==> src/rtl/rx_fifo_arb_pkg.sv <==
// Shared definitions for the RX FIFO read arbiter.
//   NUM_REQ : number of requesters sharing the FIFO read port
//   state_e : read FSM states (idle, pop strobe, data capture, delivery)
package rx_fifo_arb_pkg;

  localparam int NUM_REQ = 2;

  typedef enum logic [1:0] {
    IDLE    = 2'd0,
    POP     = 2'd1,
    CAPTURE = 2'd2,
    DELIVER = 2'd3
  } state_e;

endpackage

==> src/rtl/rr_pick2.sv <==
// Two-way round-robin winner selection (purely combinational).
//   req_i  : per-requester request levels
//   last_i : index of the requester served most recently
//   win_o  : one-hot winner, all-zero when nobody requests
module rr_pick2
  import rx_fifo_arb_pkg::*;
(
  input  logic [NUM_REQ-1:0] req_i,
  input  logic               last_i,
  output logic [NUM_REQ-1:0] win_o
);

  always_comb begin
    win_o = '0;
    unique case (req_i)
      2'b01:   win_o = 2'b01;
      2'b10:   win_o = 2'b10;
      // Contention: the requester that was not served last goes first.
      2'b11:   win_o = last_i ? 2'b01 : 2'b10;
      default: win_o = '0;
    endcase
  end

endmodule

==> src/rtl/rx_fifo_read_arbiter.sv <==
// Arbitrates two byte requesters onto one registered-output RX FIFO.
// One byte is popped, captured and held on rd_data until the granted
// requester acknowledges it; per-requester saturating counters track
// delivered bytes.
//   clk, rst        : clock, asynchronous active-high reset
//   fifo_empty      : FIFO empty flag
//   fifo_data       : FIFO read data, valid the cycle after an accepted pop
//   fifo_data_rdy   : FIFO write strobe (FIFO ignores pop while high)
//   bist_mode       : FIFO BIST mode (FIFO ignores pop while high)
//   fifo_pop        : pop strobe to the FIFO
//   req             : per-requester level request
//   gnt             : one-hot grant, qualifies rd_valid
//   rd_data         : delivered byte
//   rd_valid        : byte available to the granted requester
//   rd_ack          : per-requester acceptance
//   cnt0, cnt1      : saturating bytes-delivered counters
module rx_fifo_read_arbiter
  import rx_fifo_arb_pkg::*;
#(
  parameter int DATA_BITS = 8,
  parameter int CNT_BITS  = 16
) (
  input  logic                 clk,
  input  logic                 rst,
  input  logic                 fifo_empty,
  input  logic [DATA_BITS-1:0] fifo_data,
  input  logic                 fifo_data_rdy,
  input  logic                 bist_mode,
  output logic                 fifo_pop,
  input  logic [NUM_REQ-1:0]   req,
  output logic [NUM_REQ-1:0]   gnt,
  output logic [DATA_BITS-1:0] rd_data,
  output logic                 rd_valid,
  input  logic [NUM_REQ-1:0]   rd_ack,
  output logic [CNT_BITS-1:0]  cnt0,
  output logic [CNT_BITS-1:0]  cnt1
);

  state_e               state_q;
  logic [NUM_REQ-1:0]   win_q;      // winner latched when leaving IDLE
  logic                 last_q;     // index of last served requester
  logic [DATA_BITS-1:0] rd_data_q;
  logic [NUM_REQ-1:0]   gnt_q;
  logic [CNT_BITS-1:0]  cnt0_q;
  logic [CNT_BITS-1:0]  cnt1_q;

  logic [NUM_REQ-1:0]   win_d;
  logic                 pop_blocked;
  logic                 ack_hit;

  function automatic logic [CNT_BITS-1:0] sat_inc(input logic [CNT_BITS-1:0] v);
    return (&v) ? v : v + {{(CNT_BITS-1){1'b0}}, 1'b1};
  endfunction

  rr_pick2 u_pick (
    .req_i  (req),
    .last_i (last_q),
    .win_o  (win_d)
  );

  // The FIFO silently drops a pop while it is being written or in BIST.
  assign pop_blocked = fifo_data_rdy | bist_mode;
  // Only the acknowledge bit of the current grantee counts.
  assign ack_hit     = |(rd_ack & gnt_q);

  always_ff @(posedge clk or posedge rst) begin
    if (rst) begin
      state_q   <= IDLE;
      win_q     <= '0;
      last_q    <= 1'b1;
      rd_data_q <= '0;
      gnt_q     <= '0;
      cnt0_q    <= '0;
      cnt1_q    <= '0;
    end else begin
      unique case (state_q)
        IDLE: begin
          if ((req != '0) && !fifo_empty && !bist_mode) begin
            state_q <= POP;
            win_q   <= win_d;
          end
        end
        POP: begin
          // Keep the strobe up until the FIFO can actually take it.
          if (!pop_blocked) state_q <= CAPTURE;
        end
        CAPTURE: begin
          rd_data_q <= fifo_data;
          gnt_q     <= win_q;
          state_q   <= DELIVER;
        end
        DELIVER: begin
          if (ack_hit) begin
            state_q <= IDLE;
            gnt_q   <= '0;
            last_q  <= gnt_q[1];
            if (gnt_q[0]) cnt0_q <= sat_inc(cnt0_q);
            else          cnt1_q <= sat_inc(cnt1_q);
          end
        end
        default: state_q <= IDLE;
      endcase
    end
  end

  assign fifo_pop = (state_q == POP);
  assign rd_valid = (state_q == DELIVER);
  assign gnt      = gnt_q;
  assign rd_data  = rd_data_q;
  assign cnt0     = cnt0_q;
  assign cnt1     = cnt1_q;

endmodule

==> config.mk <==
export PLATFORM = ihp-sg13g2
export DESIGN_NAME = rx_fifo_read_arbiter
export DESIGN_NICKNAME = d
export VERILOG_FILES = /design/src/rtl/rx_fifo_arb_pkg.sv /design/src/rtl/rr_pick2.sv /design/src/rtl/rx_fifo_read_arbiter.sv
export SDC_FILE = /design/constraint.sdc
export NUM_CORES = 1
export LEC_CHECK = 0
export BUFFER_PORTS_ARGS = -buffer_cell sg13g2_buf_2
export CAP_MARGIN = 20
export CORE_ASPECT_RATIO = 0.9
export CORE_MARGIN = 24
export CORE_UTILIZATION = 48
export CTS_CLUSTER_SIZE = 8
export DETAILED_ROUTE_END_ITERATION = 6
export PLACE_DENSITY = 0.83
export SETUP_SLACK_MARGIN = 0.1
export SYNTH_ARGS = -nofsm -noshare
export SYNTH_HDL_FRONTEND = slang
export SYNTH_SLANG_ARGS = --single-unit
==> constraint.sdc <==
create_clock -name clk -period 1.2 [get_ports clk]
set_clock_uncertainty 0.15 [all_clocks]
set_input_delay 0.06 -clock clk [delete_from_list [all_inputs] [get_ports clk]]
set_output_delay 0.06 -clock clk [all_outputs]
set_load 0.05 [all_outputs]
==> ihp-sg13g2_excerpts/config.mk <==
# Excerpt of ihp-sg13g2/config.mk
# A value set with ?= is a default, which the design's own settings replace.
export DONT_USE_CELLS += \
sg13g2_lgcp_1 \
sg13g2_sighold \
sg13g2_slgcp_1 \
sg13g2_dfrbp_2
export MIN_ROUTING_LAYER    ?= Metal2
export MAX_ROUTING_LAYER    ?= Metal5
==> ihp-sg13g2_excerpts/tech.lef <==
# Excerpt of ihp-sg13g2/lef/sg13g2_tech.lef
LAYER Metal2
  TYPE ROUTING ;
  DIRECTION VERTICAL ;
  PITCH 0.48 ;
  WIDTH 0.20 ;
END Metal2
LAYER Metal3
  TYPE ROUTING ;
  DIRECTION HORIZONTAL ;
  PITCH 0.42 ;
  WIDTH 0.20 ;
END Metal3
LAYER Metal4
  TYPE ROUTING ;
  DIRECTION VERTICAL ;
  PITCH 0.48 ;
  WIDTH 0.20 ;
END Metal4
LAYER Metal5
  TYPE ROUTING ;
  DIRECTION HORIZONTAL ;
  PITCH 0.42 ;
  WIDTH 0.20 ;
END Metal5
# Excerpt of ihp-sg13g2/lef/sg13g2_stdcell.lef
SITE CoreSite
  CLASS CORE ;
  SIZE 0.48 BY 3.78 ;
END CoreSite
==> ihp-sg13g2_excerpts/setRC.tcl <==
# Excerpt of ihp-sg13g2/setRC.tcl
# Resistance in kohm and capacitance in pF, per um of wire. Final timing uses extracted values instead.
set_layer_rc -layer Metal2 -resistance 2.53519E-03 -capacitance 1.69121E-04
set_layer_rc -layer Metal3 -resistance 1.54329E-03 -capacitance 1.82832E-04
set_layer_rc -layer Metal4 -resistance 6.31424E-04 -capacitance 1.66454E-04
set_layer_rc -layer Metal5 -resistance 6.84051E-04 -capacitance 8.57431E-05
set_wire_rc -signal -resistance 2.07259E-03 -capacitance 1.73072E-04
set_wire_rc -clock -resistance 2.48603E-03 -capacitance 1.44812E-04
==> ihp-sg13g2_excerpts/cells.lib <==
/* An excerpt, not the whole library; the values are those that the flow read. It holds, for a
   selection of cell families, the type with the most total area after synthesis. It also covers
   part of the worst setup path after synthesis. Some of that path's arcs have their delay table, in
   full. Where several tables fit an arc's edges, the slowest sets its delay; tables that set no
   delay on this path are left out. The other tables are samples, cut to their first index points.
   Other cells, attributes and tables are omitted. */
/* ihp-sg13g2/lib/sg13g2_stdcell_typ_1p20V_25C.lib */
library (sg13g2_stdcell_typ_1p20V_25C) {
  delay_model : table_lookup;
  capacitive_load_unit (1,pf);
  leakage_power_unit : "1pW";
  time_unit : "1ns";
  voltage_unit : "1V";
  nom_temperature : 25;
  nom_voltage : 1.2;
  operating_conditions (sg13g2_stdcell_typ_1p20V_25C) {
    process : 1;
    temperature : 25;
    voltage : 1.2;
  }
  lu_table_template (TIMING_DELAY_7x7ds1) {
    variable_1 : input_net_transition;
    variable_2 : total_output_net_capacitance;
  }
  power_lut_template (passive_POWER_7x1ds1) {
    variable_1 : input_transition_time;
  }
  cell (sg13g2_a21oi_1) {
    area : 9.072;
    cell_leakage_power : 114.477;
    pin (Y) {
      direction : "output";
      function : "!((A1*A2)+B1)";
    }
    pin (A1) {
      direction : "input";
      capacitance : 0.00301392;
      rise_capacitance : 0.00298592;
      fall_capacitance : 0.00304192;
    }
    pin (A2) {
      direction : "input";
      capacitance : 0.00304949;
      rise_capacitance : 0.00309582;
      fall_capacitance : 0.00300316;
    }
    pin (B1) {
      direction : "input";
      capacitance : 0.00287829;
      rise_capacitance : 0.0029488;
      fall_capacitance : 0.00280779;
    }
  }
  cell (sg13g2_dfrbpq_1) {
    area : 48.9888;
    cell_leakage_power : 510.516;
    pin (Q) {
      direction : "output";
      function : "IQ";
      timing () {
        related_pin : "CLK";
        timing_sense : non_unate;
        timing_type : rising_edge;
        cell_rise (TIMING_DELAY_7x7ds1) {
          index_1 ("0.0186, 0.0966, 0.174, 0.3294, 0.6408, 1.263, 2.5074");
          index_2 ("0.001, 0.0234, 0.039, 0.0648, 0.108, 0.18, 0.3");
          values ( \
            "0.156312, 0.221556, 0.264872, 0.336742, 0.456284, 0.655461, 0.98727", \
            "0.193883, 0.259702, 0.303134, 0.374646, 0.494267, 0.693571, 1.02603", \
            "0.219552, 0.28525, 0.328671, 0.400172, 0.519756, 0.718981, 1.05283", \
            "0.258003, 0.323679, 0.367198, 0.438686, 0.558207, 0.75734, 1.0894", \
            "0.313349, 0.378983, 0.422406, 0.494019, 0.613563, 0.812697, 1.14462", \
            "0.389671, 0.455303, 0.498808, 0.570266, 0.689911, 0.889149, 1.22102", \
            "0.492522, 0.55849, 0.601935, 0.673454, 0.793027, 0.992345, 1.32417" \
          );
        }
      }
    }
    pin (CLK) {
      direction : "input";
      capacitance : 0.00276968;
      rise_capacitance : 0.00296935;
      fall_capacitance : 0.00253673;
      internal_power () {
        rise_power (passive_POWER_7x1ds1) {
          index_1 ("0.0186, 0.0966");
          values ( \
            "0.0110468, 0.0106605" \
          );
        }
      }
    }
    pin (D) {
      direction : "input";
      capacitance : 0.00141962;
      rise_capacitance : 0.00140953;
      fall_capacitance : 0.00142972;
    }
    pin (RESET_B) {
      direction : "input";
      capacitance : 0.00508666;
      rise_capacitance : 0.00509659;
      fall_capacitance : 0.00507838;
    }
    ff (IQ,IQN) {
      clear : "RESET_B'";
      clocked_on : "CLK";
      next_state : "D";
    }
  }
  cell (sg13g2_mux2_1) {
    area : 18.144;
    cell_leakage_power : 246.339;
    pin (X) {
      direction : "output";
      function : "(!S*A0)+(S*A1)";
      timing () {
        related_pin : "S";
        timing_sense : negative_unate;
        timing_type : combinational;
        when : "(A0 * !A1)";
        cell_rise (TIMING_DELAY_7x7ds1) {
          index_1 ("0.0186, 0.0966, 0.174, 0.3294, 0.6408, 1.263, 2.5074");
          index_2 ("0.001, 0.0234, 0.039, 0.0648, 0.108, 0.18, 0.3");
          values ( \
            "0.115562, 0.184804, 0.228487, 0.300162, 0.420002, 0.619189, 0.950864", \
            "0.148863, 0.218209, 0.261906, 0.333675, 0.453421, 0.652689, 0.984593", \
            "0.169573, 0.238893, 0.282511, 0.354227, 0.473924, 0.673092, 1.00505", \
            "0.198968, 0.268352, 0.312032, 0.383808, 0.503451, 0.702602, 1.03451", \
            "0.239616, 0.309238, 0.352924, 0.424786, 0.544443, 0.743686, 1.07545", \
            "0.291374, 0.361519, 0.405289, 0.477068, 0.596893, 0.796155, 1.12786", \
            "0.354329, 0.426147, 0.46997, 0.541779, 0.661602, 0.861093, 1.19323" \
          );
        }
      }
    }
    pin (A0) {
      direction : "input";
      capacitance : 0.00278055;
      rise_capacitance : 0.00282301;
      fall_capacitance : 0.00273808;
    }
    pin (A1) {
      direction : "input";
      capacitance : 0.00288461;
      rise_capacitance : 0.0029269;
      fall_capacitance : 0.00284232;
    }
    pin (S) {
      direction : "input";
      capacitance : 0.00505031;
      rise_capacitance : 0.00509659;
      fall_capacitance : 0.00500403;
    }
  }
  cell (sg13g2_nand3_1) {
    area : 9.072;
    pin (Y) {
      direction : "output";
      function : "!(A*B*C)";
      timing () {
        related_pin : "B";
        timing_sense : negative_unate;
        timing_type : combinational;
        cell_fall (TIMING_DELAY_7x7ds1) {
          index_1 ("0.0186, 0.0966, 0.174, 0.3294, 0.6408, 1.263, 2.5074");
          index_2 ("0.001, 0.0234, 0.039, 0.0648, 0.108, 0.18, 0.3");
          values ( \
            "0.0533148, 0.188643, 0.281644, 0.435409, 0.692412, 1.12095, 1.83511", \
            "0.0793009, 0.223065, 0.316535, 0.470481, 0.727995, 1.15692, 1.87092", \
            "0.0964369, 0.254611, 0.349713, 0.504202, 0.761771, 1.19054, 1.9057", \
            "0.119542, 0.308527, 0.411013, 0.569884, 0.82877, 1.25777, 1.97299", \
            "0.151558, 0.395689, 0.514605, 0.689952, 0.960926, 1.39386, 2.10871", \
            "0.19783, 0.52577, 0.675432, 0.886294, 1.19177, 1.65365, 2.38264", \
            "0.268195, 0.709684, 0.911292, 1.18024, 1.55747, 2.09096, 2.88425" \
          );
        }
      }
    }
    pin (A) {
      direction : "input";
      capacitance : 0.00287977;
      rise_capacitance : 0.00291574;
      fall_capacitance : 0.0028438;
    }
    pin (B) {
      direction : "input";
      capacitance : 0.00300949;
      rise_capacitance : 0.00311491;
      fall_capacitance : 0.00290407;
    }
    pin (C) {
      direction : "input";
      capacitance : 0.00297917;
      rise_capacitance : 0.00310025;
      fall_capacitance : 0.00285809;
    }
  }
  cell (sg13g2_nand4_1) {
    area : 10.8864;
    cell_leakage_power : 91.5718;
    pin (Y) {
      direction : "output";
      function : "!(A*B*C*D)";
    }
    pin (A) {
      direction : "input";
      capacitance : 0.00287103;
      rise_capacitance : 0.00290247;
      fall_capacitance : 0.00283958;
    }
    pin (B) {
      direction : "input";
      capacitance : 0.00301034;
      rise_capacitance : 0.00310698;
      fall_capacitance : 0.00291369;
    }
    pin (C) {
      direction : "input";
      capacitance : 0.00302907;
      rise_capacitance : 0.00313842;
      fall_capacitance : 0.00291972;
    }
    pin (D) {
      direction : "input";
      capacitance : 0.00299934;
      rise_capacitance : 0.00312127;
      fall_capacitance : 0.00287742;
    }
  }
  cell (sg13g2_xnor2_1) {
    area : 14.5152;
    cell_leakage_power : 194.767;
    pin (Y) {
      direction : "output";
      function : "!(A^B)";
    }
    pin (A) {
      direction : "input";
      capacitance : 0.00562179;
      rise_capacitance : 0.00565498;
      fall_capacitance : 0.0055886;
    }
    pin (B) {
      direction : "input";
      capacitance : 0.00508831;
      rise_capacitance : 0.00510961;
      fall_capacitance : 0.00506701;
    }
  }
}
; ---- The excerpt's cells in the synthesized netlist
[synth_cell_usage]
columns = cell_type, count, area_um2
row1 = dfrbpq_1, 47, 2302.5
row2 = mux2_1, 14, 254.0
row3 = a21oi_1, 19, 172.4
row4 = xnor2_1, 10, 145.2
row5 = nand4_1, 12, 130.6
row6 = nand3_1, 13, 117.9
row7 = other types (22), 100, 985.1
row8 = all cells, 215, 4107.7

; ---- Worst setup path after synthesis, arc by arc
; Ideal clock, no wire load.
[synth_path_start]
path_type = flip-flop to flip-flop
launch_clk_at_ns = 0.0000
[synth_arcs]
columns = cell_type, arc, edges, input_slew_ns, fanout, load_cap_pF, cell_delay_ns, out_arrival_ns
row1 = dfrbpq_1, CLK->Q, rise->rise, 0.0000, 8, 0.0724, 0.3489, 0.3489
row2 = nand3_1, C->Y, rise->fall, 0.2997, 4, 0.0138, 0.2145, 0.5633
row3 = nor4_2, D->Y, fall->rise, 0.1578, 5, 0.0212, 0.2267, 0.7900
row4 = buf_8, A->X, rise->rise, 0.2457, 10, 0.0297, 0.1467, 0.9368
row5 = nand3_1, B->Y, rise->fall, 0.0385, 1, 0.0050, 0.0845, 1.0213
row6 = mux2_1, S->X, fall->rise, 0.0713, 1, 0.0014, 0.1393, 1.1606
[synth_capture]
t_arrival_ns = 1.1606
t_required_ns = 0.9286
slack_ns = -0.2320

==> flow_metrics.tcl <==
set metrics [dict create \
    cp-start-kind "flop" \
    viasPerCell 5.73 \
    drc 0 \
    slew_violations 0 \
    ys_types 28 \
    dp_slack_ns -0.0852 \
    crit_path_cell_trace "nand3_1, buf_1, nor4_2, buf_1, buf_1, nand3_1, mux2_1" \
    synth_top_area_share_pct 56.1 \
    final_cell_mix "buf_2 (70), buf_1 (53), dfrbpq_2 (31)" \
    max_freq_mhz 751 \
    stdcell_area_um2 5690 \
    setup_ws_ns -0.131 \
    startpoint "cnt0[4]" \
    cpMostUsedCell "buf_1" \
    syn_to_final_growth_pct 38.6 \
    fin_crit_sh_pct 111 \
    gr-usage-metal4_pct 0.264 \
    port_buffers 60 \
    wl_um 8840 \
    core_um2 8100 \
    r2r_end "cnt0[13]" \
    drv_fanout 0 \
    violations "negative setup slack" \
    ctsHtreeMaxLevel 3 \
    initial_core_util_pct 50.7 \
    cp_slowest_cell "nor4_2" \
    place_area_um2 4900 \
    track_usage_pct 6.01 \
    yosys_register_bits 47 \
    cellPowerDensity_nw_per_um2 911 \
    antenna_found_initial 0 \
    p_leak_uw 0.196 \
    cts_buffers 9 \
    n_fill_cell 357 \
    cp.arrival_ns 1.29 \
    period_minus_slack_ns 1.33 \
    avgSynthCellArea_um2 19.1 \
    hold-worst-slack_ns 0.0555 \
    grt-ovfl-total 0 \
    nWellTaps 0 \
    gp_congestion 0.518 \
    slew-limit-headroom_pct 91.6 \
    worstMarginPinSlew_ns 0.212 \
    rr_worst_depth 7 \
    die_w_um 146 \
    rsz0062_at_grt "yes" \
    dr.pass1.iters 4 \
    clk_pin_slew_ns 0.04 \
    worstPathMaxFanout 3 \
    die_h_um 136 \
    antennaDiodeCount 0 \
    hold_class "in2async" \
    busiest_layer "Metal2" \
    crit_required_ns 1.16 \
    grt_pass1_wl_um 13200 \
    utilization_pct 70.3 \
    critPathTopFamily "simple AND/OR/NAND/NOR gates" \
    drt_iter0_drc 75 \
    cts_tree "done" \
    final_common_cell "buf_2" \
    yosys.area.top_type "dfrbpq_1" \
    cts_sinks 47 \
    reg2reg_setup_slack_ns -0.13 \
    syn_inst 215 \
    power_uw 5190 \
    synthTopCellsByArea "dfrbpq_1 (56%), mux2_1 (6.2%), a21oi_1 (4.2%)" \
    grt_util_metal2_pct 15.5 \
    critPathCaptureType "flop" \
    postRouteAntennaNets 0 \
    worstSetupPathType "reg2reg" \
    final_nets 377 \
    root_buffer "buf_4" \
    insertion_delay_ns 0.23 \
    clockBufferDepth 2 \
    max_cap_violations 0 \
    ys_seq_area_share_pct 56.1 \
    pin_count 61 \
    setup_violations 19 \
    grt_max_degree 9 \
    yosys_warnings 1 \
    num_vias 2085 \
    cpPeakStageDelay_ns 0.22 \
    drive_gt1_share_pct 38.2 \
    wl_per_cell_um 24.3 \
    post-dp-hpwl_um 6460 \
    grt_pass1_vias 2063 \
    grtUsagemetal3_pct 9.15 \
    outcome "complete, but fails checks" \
    row_count 22 \
    r2r-start "cnt0[4]" \
    report.final.hold_viol_count 0 \
    syn_area_um2 4110 \
    syn_nets 232 \
    cp_num_buf_inv 3 \
    die_area_um2 19800 \
    peakVddDrop_mv 8.32 \
]
through the flow:
stage	TNS [ns]	std cells
floorplan	-1.35	215
global placement	-0.0472	306
detailed placement	-0.649	306
CTS	-0.463	354
global route	-2.40	364
finish	-0.926	364
state kept, by name, summed over array words and instances (netlist names):
register / count
cnt0: 16
cnt1: 16
rd_data: 8
gnt: 2
state_q: 2
win_q: 2
last_q: 1
synth_stat cells:
| cell type | instances |
|---|---|
| buf_8 | 3 |
| xor2_1 | 1 |
| inv_1 | 10 |
| nor3_1 | 3 |
| and2_1 | 13 |
| and4_1 | 5 |
| xnor2_1 | 10 |
| dfrbpq_1 | 47 |
| a21o_1 | 4 |
| nor2_1 | 13 |
| nand2_1 | 10 |
| o21ai_1 | 11 |
| nand3_1 | 13 |
| or3_1 | 1 |
| nor4_2 | 2 |
| nand2b_1 | 5 |
| nand3b_1 | 2 |
| a21oi_1 | 19 |
| buf_1 | 2 |
| and3_1 | 5 |
| and2_2 | 1 |
| nand4_1 | 12 |
| nor4_1 | 2 |
| or2_1 | 2 |
| a22oi_1 | 2 |
| nor2b_1 | 2 |
| mux2_1 | 14 |
| or3_2 | 1 |
worst max-delay path by stage:
stage | slack [ns] | cells past startpoint | endpoint
2_1_floorplan | -0.14 | 5 | cnt0[13]
3_3_place_gp | -0.02 | 5 | cnt0[12]
3_5_place_dp | -0.09 | 5 | cnt0[12]
4_1_cts | -0.06 | 5 | cnt0[12]
5_1_grt | -0.16 | 7 | cnt0[13]
6_report | -0.13 | 7 | cnt0[13]
cell type report:
cell class	instances	area, um^2	area share (%)
Multi-Input combinational cell	153	1740	30.6
Sequential cell	47	2360	41.4
Inverter	10	59.9	1.05
Clock buffer	14	167	2.93
Clock inverter	1	5.44	0.0956
Timing Repair Buffer	139	1360	23.9
cell families after synthesis:
| family | Yosys count | share of synthesized area (%) |
|---|---|---|
| AO/OA/AOI/OAI | 36 | 8.39 |
| flip-flops | 47 | 56.1 |
| multiplexers | 14 | 6.18 |
| AND/OR/NAND/NOR | 92 | 22.1 |
| buffers and inverters | 15 | 3.40 |
| XOR/XNOR | 11 | 3.89 |
repair_timing:
item,CTS,global route
hold endpoints to repair,13,0
resized for setup,21,16
pin swaps,26,22
setup buffers,19,10
hold buffers,14,0
endpoints found under the setup margin,42,45
worst register-to-register path, stage delays in order, from the launching register on:
cell and delay (ns):
dfrbpq_2 0.19, nand3_1 0.10, buf_1 0.10, nor4_2 0.22, buf_1 0.14, buf_1 0.08
nand3_1 0.09, mux2_1 0.15
routing by layer:
layer | part of all wire [%] | routed length (um)
Metal2 | 55 | 4850
Metal5 | 0 | 0
Metal3 | 42 | 3670
Metal4 | 3.6 | 315
power breakdown:
part	internal, uW	switching [uW]
Sequential	2660	136
Combinational	646	1090
Clock	325	331
Power figures use the tool's default switching activity.
